### config.mk
export PLATFORM = asap7
export DESIGN_NAME = fetch_stage
export DESIGN_NICKNAME = d
export VERILOG_FILES = /design/src/rtl/fetch_stage.sv
export SDC_FILE = /design/constraint.sdc
export NUM_CORES = 1
export LEC_CHECK = 0
export ABC_AREA = 1
export BUFFER_PORTS_ARGS = -buffer_cell BUFx4_ASAP7_75t_R
export CAP_MARGIN = 10
export CORE_UTILIZATION = 44
export CORNER = BC
export CTS_CLUSTER_DIAMETER = 25
export DETAILED_ROUTE_END_ITERATION = 6
export PLACE_DENSITY_LB_ADDON = 0.08
export REMOVE_ABC_BUFFERS = 1
export SLEW_MARGIN = 40
export SYNTH_ARGS = -nofsm -noshare
export SYNTH_HDL_FRONTEND = slang
export SYNTH_SLANG_ARGS = --single-unit
### constraint.sdc
# times in ps, capacitances in fF
create_clock -name clk -period 605 [get_ports clk]
set_clock_uncertainty 5 [all_clocks]
set_input_delay 90.75 -clock clk [delete_from_list [all_inputs] [get_ports clk]]
set_output_delay 90.75 -clock clk [all_outputs]
set_load 2 [all_outputs]
### src/rtl/fetch_stage.sv
// fetch_stage: MIPS instruction fetch with PC, one-outstanding imem read, decode handshake and redirect squash
module fetch_stage #(
    parameter logic [31:0] RESET_PC = 32'h0000_0000
) (
    input  logic        clk,
    input  logic        rst_n,
    output logic        imem_req,
    output logic [31:0] imem_addr,
    input  logic        imem_rvalid,
    input  logic [31:0] imem_rdata,
    input  logic        redirect_valid,
    input  logic [31:0] redirect_pc,
    output logic        inst_valid,
    input  logic        inst_ready,
    output logic [31:0] inst,
    output logic [31:0] inst_pc,
    output logic [31:0] pc_plus4,
    output logic [5:0]  op,
    output logic [5:0]  func
);
    typedef enum logic [1:0] {IDLE, FETCH, WAIT, HOLD} state_t;

    state_t      r_state;
    logic [31:0] r_pc;
    logic [31:0] r_inst;
    logic [31:0] r_inst_pc;
    logic        r_drop;
    logic        r_req;
    logic        r_inst_valid;
    logic [31:0] w_redir_pc;

    assign w_redir_pc = redirect_pc & ~32'd3;
    assign imem_req   = r_req;
    assign imem_addr  = r_pc;
    assign inst_valid = r_inst_valid;
    assign inst       = r_inst;
    assign inst_pc    = r_inst_pc;
    assign pc_plus4   = r_inst_pc + 32'd4;
    assign op         = r_inst[31:26];
    assign func       = r_inst[5:0];

    // Fetch FSM; r_req is raised exactly on entry to FETCH so it mirrors that state
    always_ff @(posedge clk or negedge rst_n) begin
        if (!rst_n) begin
            r_state      <= IDLE;
            r_pc         <= RESET_PC;
            r_drop       <= 1'b0;
            r_req        <= 1'b0;
            r_inst_valid <= 1'b0;
            r_inst       <= 32'd0;
            r_inst_pc    <= 32'd0;
        end else begin
            r_req <= 1'b0;
            case (r_state)
                IDLE: begin
                    r_state <= FETCH;
                    r_req   <= 1'b1;
                    if (redirect_valid) r_pc <= w_redir_pc;
                end
                FETCH: begin
                    r_state <= WAIT;
                    if (redirect_valid) begin
                        r_pc   <= w_redir_pc;
                        r_drop <= 1'b1;
                    end
                end
                WAIT: begin
                    if (redirect_valid) r_pc <= w_redir_pc;
                    if (imem_rvalid) begin
                        if (r_drop || redirect_valid) begin
                            r_drop  <= 1'b0;
                            r_state <= FETCH;
                            r_req   <= 1'b1;
                        end else begin
                            r_inst       <= imem_rdata;
                            r_inst_pc    <= r_pc;
                            r_inst_valid <= 1'b1;
                            r_state      <= HOLD;
                        end
                    end else if (redirect_valid) begin
                        r_drop <= 1'b1;
                    end
                end
                HOLD: begin
                    if (inst_ready || redirect_valid) begin
                        r_inst_valid <= 1'b0;
                        r_state      <= FETCH;
                        r_req        <= 1'b1;
                        r_pc         <= redirect_valid ? w_redir_pc : r_pc + 32'd4;
                    end
                end
            endcase
        end
    end
endmodule

==> impl_metrics.tcl, run 1 <==
set metrics [dict create \
    status "finished, final reports clean" \
    crit_arrival_ps 270 \
    rows 53 \
    postRouteAntennaNets 0 \
    ff2ff_path_depth 7 \
    holdCritPathClass "in2async" \
    cellPowerDensity_nw_per_um2 13700 \
    place.gp.congestion 0.572 \
    netlist_area_um2 92.6 \
    setup.worst_path.end "pc_plus4[31]" \
    fin_crit_ps 366 \
    cts_buffer_depth 2 \
    crit_family "simple AND/OR/NAND/NOR gates" \
    port_buffers 202 \
    rsz0062_at_grt "no" \
    htree_levels 3 \
    path_cells "NOR2x1 > AND2x2 > NAND2x2 > NOR2x2 > NAND2x2 > NOR2x1 > XOR2x2 > BUFx4" \
    critical_path_class "reg2out" \
    min_period_over_period 0.604 \
    synthFlopType "DFFASRHQNx1" \
    ir_drop_mv 3.27 \
    leakage_uw 0.0638 \
    numCtsBuffers 9 \
    r2r-end "inst[20]" \
    yosysMostFrequentCell "NOR2x1" \
    crit_buf_inv 1 \
    holdBufCountCts 0 \
    yosysSeqAreaShare 0.397 \
    synth.area.top_cells "DFFASRHQNx1, NOR2x1, AO21x1" \
    worstPathRequired_ps 509 \
    setup_viol 0 \
    clk_latency_ps 51 \
    cpPeakStageDelay_ps 57 \
    synth_cells 723 \
    start_util 0.447 \
    areaGrowthSynthToFinish_pct 30.0 \
    ys_seq_elements 97 \
    yosysWarningCount 1 \
    detailed_place_hpwl_mm 1.63 \
    cts.sinks 97 \
    multiInputGateArea_um2 46.9 \
    vias 6819 \
    synth_top_area_frac 0.397 \
    start_kind "register" \
    critPathMaxFanout 7 \
    reg2reg_slack_ps 311 \
    core-area_um2 207 \
    reg2reg_from "r_state[0]" \
    drv_slew 0 \
    synth_area_leader_cell "DFFASRHQNx1" \
    insertedDiodeCount 0 \
    grt_pass1_vias 6463 \
    first_pass_iters 4 \
    grt_overflow 0 \
    post_cts_resize_count 0 \
    slew_headroom 0.550 \
    ys_types 34 \
    fillCellCount 1201 \
    avgViaCountPerCell 6.13 \
    drive_gt1_frac 0.306 \
    die_y_um 16.5 \
    tightest_slew_ps 144 \
    cts_root_buf "BUFx4" \
    synthTopCellsByCount "NOR2x1, INVx1, DFFASRHQNx1, AO21x1, NAND2x1" \
    clk_pin_slew_ps 26 \
    die_w_um 16.5 \
    final_nets 1071 \
    final-seq-area_um2 36.8 \
    async_flop_share 1.00 \
    grt_max_degree 98 \
    drt-total-wl_mm 2.07 \
    cts_tree "built" \
    hold_viol_final 0 \
    die_area_um2 273 \
    drt-initial-drc-count 139 \
    setup-tns-final_ps 0 \
    cp-end-kind "primary output" \
    drc 0 \
    avgSynthCellArea_um2 0.128 \
    worst-path-stages 8 \
    drt-wirelength-per-cell_um 1.86 \
    total_power_uw 1650 \
    clock.fmax_mhz 2740 \
    cts_setup_buffers 0 \
    grt_pass1_wl_mm 3.22 \
    crit_start "inst_pc[2]" \
    cp_slowest_cell "DFFASRHQNx1" \
    grt_usage 0.0930 \
    drv_cap 0 \
    io_pins 211 \
]
kinds of logic (layout without fill, tap and decap cells):
| kind of cell | after synthesis | after routing | synth area share |
|---|---|---|---|
| other | 2 | 103 | 0.000944 |
| xor gates and xnor gates | 22 | 22 | 0.0384 |
| DFF | 97 | 97 | 0.397 |
| and+or+nand+nor | 267 | 267 | 0.267 |
| AOI/OAI and AO/OA | 176 | 176 | 0.201 |
| buffers and inverters | 159 | 342 | 0.0955 |
worst min-delay path by stage:
| stage | start | end | cells past startpoint |
|---|---|---|---|
| 2_1_floorplan | r_drop | r_drop | 1 |
| 3_3_place_gp | r_drop | r_drop | 1 |
| 3_5_place_dp | r_drop | r_drop | 1 |
| 4_1_cts | r_drop | r_drop | 1 |
| 5_1_grt | rst_n | inst[19] | 1 |
| 6_report | rst_n | inst[19] | 1 |
routing by layer:
layer | track usage | vias to the layer above | share of wire | wire (µm)
M5 | 0.0328 | 0 | 0.061 | 127
M7 | 0 | - | 0 | 0
M3 | 0.174 | 371 | 0.44 | 905
M4 | 0.0289 | 129 | 0.11 | 229
M6 | 0 | 0 | 0 | 0
M1 | - | 2685 | - | -
M2 | 0.223 | 3634 | 0.39 | 810
layout by cell type, fill, tap and decap left out, drive strengths merged:
| master | synthesis | routed |
|---|---|---|
| OA21 | 10 | 10 |
| TIELO | 1 | 6 |
| OR2 | 7 | 7 |
| AOI21 | 27 | 27 |
| OR4 | 2 | 2 |
| AO22 | 3 | 3 |
| TIEHI | 1 | 97 |
| AND4 | 5 | 5 |
| BUF | 42 | 218 |
| DFFASRHQN | 97 | 97 |
| AND2 | 21 | 21 |
| OAI21 | 46 | 46 |
| OR3 | 1 | 1 |
| NOR2 | 147 | 147 |
| AOI22 | 3 | 3 |
| INV | 117 | 122 |
| OAI22 | 6 | 6 |
| XOR2 | 22 | 22 |
| NOR3 | 1 | 1 |
| AO31 | 1 | 1 |
| AO32 | 2 | 2 |
| NAND2 | 70 | 70 |
| AO21 | 77 | 77 |
| NAND3 | 4 | 4 |
| AND3 | 9 | 9 |
| CKINVDC | 0 | 2 |
| OA22 | 1 | 1 |
power by group:
group          internal [µW]  switching (µW)
sequential               403             136
clock                   46.2            97.2
combinational            520             447
total                    969             680
cell type report:
cell class	count	area share
Clock buffer	9	0.00763
Clock inverter	7	0.00932
Inverter	117	0.0432
Multi-Input combinational cell	465	0.390
Sequential cell	97	0.305
Tap cell	106	0.0257
Tie cell	103	0.0374
Timing Repair Buffer	209	0.182
per-stage QoR:
step	util	instance area (µm²)	hold slack [ps]	std cells	setup slack, ps
final	0.581	120	35.6	1113	239
after global placement	0.567	117	39.2	1093	235
after detailed placement	0.567	117	39.4	1093	234
after global routing	0.581	120	33.2	1113	226
after floorplan	-	93.4	37.8	782	261
after CTS	0.577	119	40.1	1109	237
registers in the layout (all words and copies together), names as in the netlist:
signal / cells
inst: 32
inst_pc: 30
r_state: 2
imem_req: 1
inst_valid: 1
r_drop: 1
imem_addr: 30
No activity file was read; power rests on OpenSTA's default activity.
==> run 2, diff against run 1 <==
==> constraint.sdc (replaced) <==
# times in ps, capacitances in fF
create_clock -name clk -period 330 [get_ports clk]
set_clock_uncertainty 5 [all_clocks]
set_input_delay 49.5 -clock clk [delete_from_list [all_inputs] [get_ports clk]]
set_output_delay 49.5 -clock clk [all_outputs]
set_load 2 [all_outputs]
==> run 2 against run 1 <==
  * Routed wire length decreased by 1.3%
  * Non-clock buffer count increased by 5
  * Hold slack got worse by 28 ps
  * Die area unchanged
  * Power increased by 85%
  * Worst setup slack got worse by 230 ps
  * Clock-buffer cell count increased by 2
  * Critical endpoint unchanged
==> impl_metrics.tcl, run 2 (synthesized netlist as in run 1, its figures left out) <==
set metrics [dict create \
    insertedDiodeCount 0 \
    cts_buffer_depth 2 \
    grt_max_degree 98 \
    detailed_place_hpwl_mm 1.63 \
    crit_arrival_ps 263 \
    final_cells 1118 \
    hold_viol_final 0 \
    cp_slowest_cell "DFFASRHQNx1" \
    post-route-util 0.583 \
    htree_levels 3 \
    drc 0 \
    cpPeakStageDelay_ps 53 \
    crit_buf_inv 1 \
    drt-wirelength-per-cell_um 1.83 \
    critical_path_class "reg2out" \
    core-area_um2 207 \
    clock.fmax_mhz 3150 \
    critPathMaxFanout 7 \
    crit_family "simple AND/OR/NAND/NOR gates" \
    grt_pass1_wl_mm 3.17 \
    final_common_cell "BUFx4" \
    slew_headroom 0.628 \
    path_cells "NOR2x1 > AND2x2 > NAND2x2 > NOR2x2 > NAND2x2 > NOR2x1 > XOR2x2 > BUFx4" \
    cts.sinks 97 \
    die_y_um 16.5 \
    setup_viol 0 \
    worstPathRequired_ps 276 \
    grt_pass1_vias 6440 \
    fin_hold_ws_ps 7.28 \
    drt-total-wl_mm 2.05 \
    drt-initial-drc-count 120 \
    min_period_over_period 0.961 \
    avgViaCountPerCell 6.08 \
    dp_slack_ps 62.7 \
    ir_drop_mv 6.38 \
    r2r-end "inst_pc[30]" \
    grt_usage 0.0915 \
    numCtsBuffers 9 \
    tightest_slew_ps 119 \
    drv_cap 0 \
    cellPowerDensity_nw_per_um2 25200 \
    start_kind "register" \
    place.gp.congestion 0.573 \
    post_cts_resize_count 0 \
    rows 53 \
    postRouteAntennaNets 0 \
    vias 6796 \
    holdPathEnd "inst[11]" \
    min-delay-start "imem_rdata[11]" \
    die_area_um2 273 \
    whs_path_depth 2 \
    ff2ff_path_depth 7 \
    fin_crit_ps 317 \
    dpl.cell_count 1096 \
    largest_register_ffs 32 \
    first_pass_iters 4 \
    cts_tree "built" \
    clk_latency_ps 51 \
    holdCritPathClass "in2reg" \
    die_w_um 16.5 \
    start_util 0.447 \
    cts_root_buf "BUFx4" \
    grt_overflow 0 \
    setup-tns-final_ps 0 \
    drive_gt1_frac 0.309 \
    setup_ws_ps 12.8 \
    areaGrowthSynthToFinish_pct 30.4 \
    leakage_uw 0.0642 \
    rsz0062_at_grt "no" \
    final_cell_mix "BUFx4, NOR2x1, INVx1" \
    clk_pin_slew_ps 26 \
    io_pins 211 \
    drv_slew 0 \
    status "finished, final reports clean" \
    reg2reg_from "r_state[0]" \
    reg2reg_slack_ps 111 \
    final_nets 1076 \
    port_buffers 202 \
    cp-end-kind "primary output" \
]
run 2: cell count changes in the layout (fill, tap and decap cells not counted), sizes merged:
cell and change:
BUF +7, CKINVDC -1, INV -1
run 2: metal layers:
metal	wire [µm]	GRT usage
M3	911	0.171
M2	799	0.222
M6	0	0
M5	110	0.0290
M7	0	0
M4	225	0.0284
run 2: worst reg2reg max path: cells and delay by family, from the launching register on:
kind / cells / stage delay [ps]
and+or+nand+nor: 4 / 91
AOI/OAI and AO/OA: 1 / 14
DFF: 1 / 53
buffers and inverters: 2 / 45
run 2: worst max-delay path by stage:
| stage | endpoint | from | cells past startpoint |
|---|---|---|---|
| CTS | pc_plus4[31] | inst_pc[2] | 8 |
| floorplan | imem_addr[5] | r_state[1] | 5 |
| global placement | pc_plus4[31] | inst_pc[2] | 8 |
| detailed placement | pc_plus4[31] | inst_pc[2] | 8 |
| global route | pc_plus4[31] | inst_pc[2] | 8 |
| finish | pc_plus4[31] | inst_pc[2] | 8 |
run 2: stage by stage:
stage	total power (µW)	instance area, µm²
floorplan	2090	93.4
global placement	2780	118
detailed placement	2780	118
CTS	3060	120
global route	3170	121
finish	3050	121
run 2: power breakdown:
| part | internal, µW | switching [µW] | total, µW |
|---|---|---|---|
| sequential | 739 | 245 | 984 |
| clock | 113 | 168 | 281 |
| combinational | 958 | 823 | 1780 |
| total | 1810 | 1240 | 3050 |
run 2: repair_timing:
item                                    in CTS  in global routing
hold endpoints to repair                     0                  4
hold buffers                                 0                  1
endpoints found under the setup margin       0                  4
setup buffers                                0                  3
run 2: area by class of cell:
| type | instances | area, µm² |
|---|---|---|
| Inverter | 117 | 5.21 |
| Fill cell | 1247 | 86.3 |
| Multi-Input combinational cell | 465 | 46.9 |
| Clock buffer | 11 | 1.33 |
| Tap cell | 106 | 3.09 |
| Sequential cell | 97 | 36.8 |
| Clock inverter | 5 | 0.744 |
| Timing Repair Buffer | 214 | 22.2 |
| Tie cell | 103 | 4.51 |
==> run 3, diff against run 2 <==
--- a/config.mk
+++ b/config.mk
@@ -10,6 +10,7 @@
 export CAP_MARGIN = 10
 export CORE_UTILIZATION = 44
 export CORNER = BC
+export CTS_BUF_LIST = BUFx4_ASAP7_75t_R BUFx8_ASAP7_75t_R BUFx16f_ASAP7_75t_R
 export CTS_CLUSTER_DIAMETER = 25
 export DETAILED_ROUTE_END_ITERATION = 6
 export PLACE_DENSITY_LB_ADDON = 0.08
==> run 3 against run 2 <==
  * Core utilization decreased by 0.084 points
  * Register-to-register slack about the same
  * Die area unchanged
  * Global-route usage about the same
  * Sequential share of layout area about the same
  * Fmax about the same
  * Clock-buffer cell count decreased by 1
  * Non-clock buffer count unchanged
  * Routed wire length about the same
  * Via count increased by 0.10%
  * Combinational power about the same
==> impl_metrics.tcl, run 3 (synthesized netlist as in run 1, its figures left out) <==
set metrics [dict create \
    cts.sinks 97 \
    min-delay-start "imem_rdata[11]" \
    clk_pin_slew_ps 26 \
    start_util 0.447 \
    power.internal_uw 1790 \
    p_clk_frac 0.087 \
    die_area_um2 273 \
    setup_viol 0 \
    r2r-end "imem_addr[20]" \
    pwr-share-seq 0.325 \
    critPathMaxFanout 7 \
    areaGrowthSynthToFinish_pct 30.2 \
    drt-initial-drc-count 112 \
    grt_pass1_vias 6439 \
    multiInputGateArea_um2 46.9 \
    hold_viol_final 0 \
    wl_m3_um 912 \
    clk_latency_ps 51 \
    numCtsBuffers 9 \
    avgViaCountPerCell 6.08 \
    final_common_cell "BUFx4" \
    reg2reg_from "r_state[1]" \
    start_kind "register" \
    power_switching_uw 1240 \
    cp-end-kind "primary output" \
    drc 0 \
    drt-wirelength-per-cell_um 1.83 \
    holdCritPathClass "in2reg" \
    min_period_over_period 0.960 \
    vias 6803 \
    cts_root_buf "BUFx4" \
    drv_cap 0 \
    io_pins 211 \
    die_y_um 16.5 \
    postRouteAntennaNets 0 \
    swShare 0.408 \
    final-seq-area_um2 36.8 \
    whs_path_depth 2 \
    ir_drop_mv 6.38 \
    drive_gt1_frac 0.309 \
    holdPathEnd "inst[11]" \
    combPwrFrac 0.588 \
    slew_headroom 0.627 \
    setup_ws_ps 13.1 \
    dp_slack_ps 62.7 \
    wl_m4_um 224 \
    grt_usage 0.0916 \
    clock.fmax_mhz 3160 \
    post-route-util 0.583 \
    first_pass_iters 4 \
    fillCellCount 1246 \
    final_cell_mix "BUFx4, NOR2x1, INVx1" \
    die_w_um 16.5 \
    status "finished, final reports clean" \
    rsz0062_at_grt "no" \
    drt-total-wl_mm 2.05 \
    grt_overflow 0 \
    detailed_place_hpwl_mm 1.63 \
    cts_tree "built" \
    critical_path_class "reg2out" \
    setup-tns-final_ps 0 \
    rows 53 \
    grt_pass1_wl_mm 3.17 \
    core-area_um2 207 \
    post_cts_resize_count 0 \
    place.gp.congestion 0.573 \
    final_nets 1076 \
    drv_slew 0 \
    fin_crit_ps 317 \
    crit_arrival_ps 262 \
    leakage_uw 0.0640 \
    ff2ff_path_depth 5 \
    insertedDiodeCount 0 \
    cts_buffer_depth 2 \
    largest_register_ffs 32 \
    reg2reg_slack_ps 111 \
    worstPathRequired_ps 276 \
    tightest_slew_ps 119 \
    port_buffers 202 \
    cellPowerDensity_nw_per_um2 25100 \
    grt_max_degree 98 \
    total_power_uw 3030 \
    wl_m2_um 801 \
    htree_levels 3 \
]
==> run 3: cell type report <==
cell class / count / share of cell area
Multi-Input combinational cell: 465 / 0.389
Tie cell: 103 / 0.0373
Inverter: 117 / 0.0431
Clock inverter: 6 / 0.00665
Timing Repair Buffer: 214 / 0.184
Clock buffer: 10 / 0.00906
Tap cell: 106 / 0.0256
Sequential cell: 97 / 0.305
==> run 3: how the worst max path moves through the flow <==
stage	startpoint	end	slack [ps]
6_report	inst_pc[2]	pc_plus4[31]	13
2_1_floorplan	r_state[1]	imem_addr[5]	5
3_3_place_gp	inst_pc[2]	pc_plus4[31]	63
5_1_grt	inst_pc[2]	pc_plus4[31]	0.6
4_1_cts	inst_pc[2]	pc_plus4[31]	4
3_5_place_dp	inst_pc[2]	pc_plus4[31]	63
==> run 3: power groups by stage <==
stage               clock network [µW]  registers (µW)  logic (µW)
floorplan                            0             980        1110
global placement                     0            1000        1770
detailed placement                   0            1010        1780
CTS                                268             991        1780
global route                       279            1000        1870
finish                             262             984        1780
==> run 3: per-stage QoR <==
| stage | cell area, µm² | hold slack (ps) | std cells |
|---|---|---|---|
| after floorplan | 93.4 | 27.6 | 782 |
| after global placement | 118 | 39.4 | 1096 |
| after detailed placement | 118 | 39.3 | 1096 |
| after CTS | 120 | 6.97 | 1112 |
| after global routing | 121 | 4.47 | 1118 |
| final | 121 | 7.18 | 1118 |
==> run 3: timing repair <==
item                                    in CTS  in global routing
hold buffers                                 0                  1
endpoints found under the setup margin       0                  5
setup buffers                                0                  3
hold endpoints to repair                     0                  4
==> run 3: critical path, cell delays in order (launching register included) <==
cell and delay [ps]:
DFFASRHQNx1 53, NOR2x1 16, AND2x2 22, NAND2x2 15, NOR2x2 21, NAND2x2 20
NOR2x1 17, XOR2x2 26, BUFx4 18
==> run 3: routing by layer <==
metal	up-vias	part of all wire	global-route usage
M4	123	0.11	0.0283
M2	3614	0.39	0.222
M6	0	0	0
M3	370	0.45	0.171
M5	0	0.054	0.0299
M1	2696	-	-
M7	-	0	0
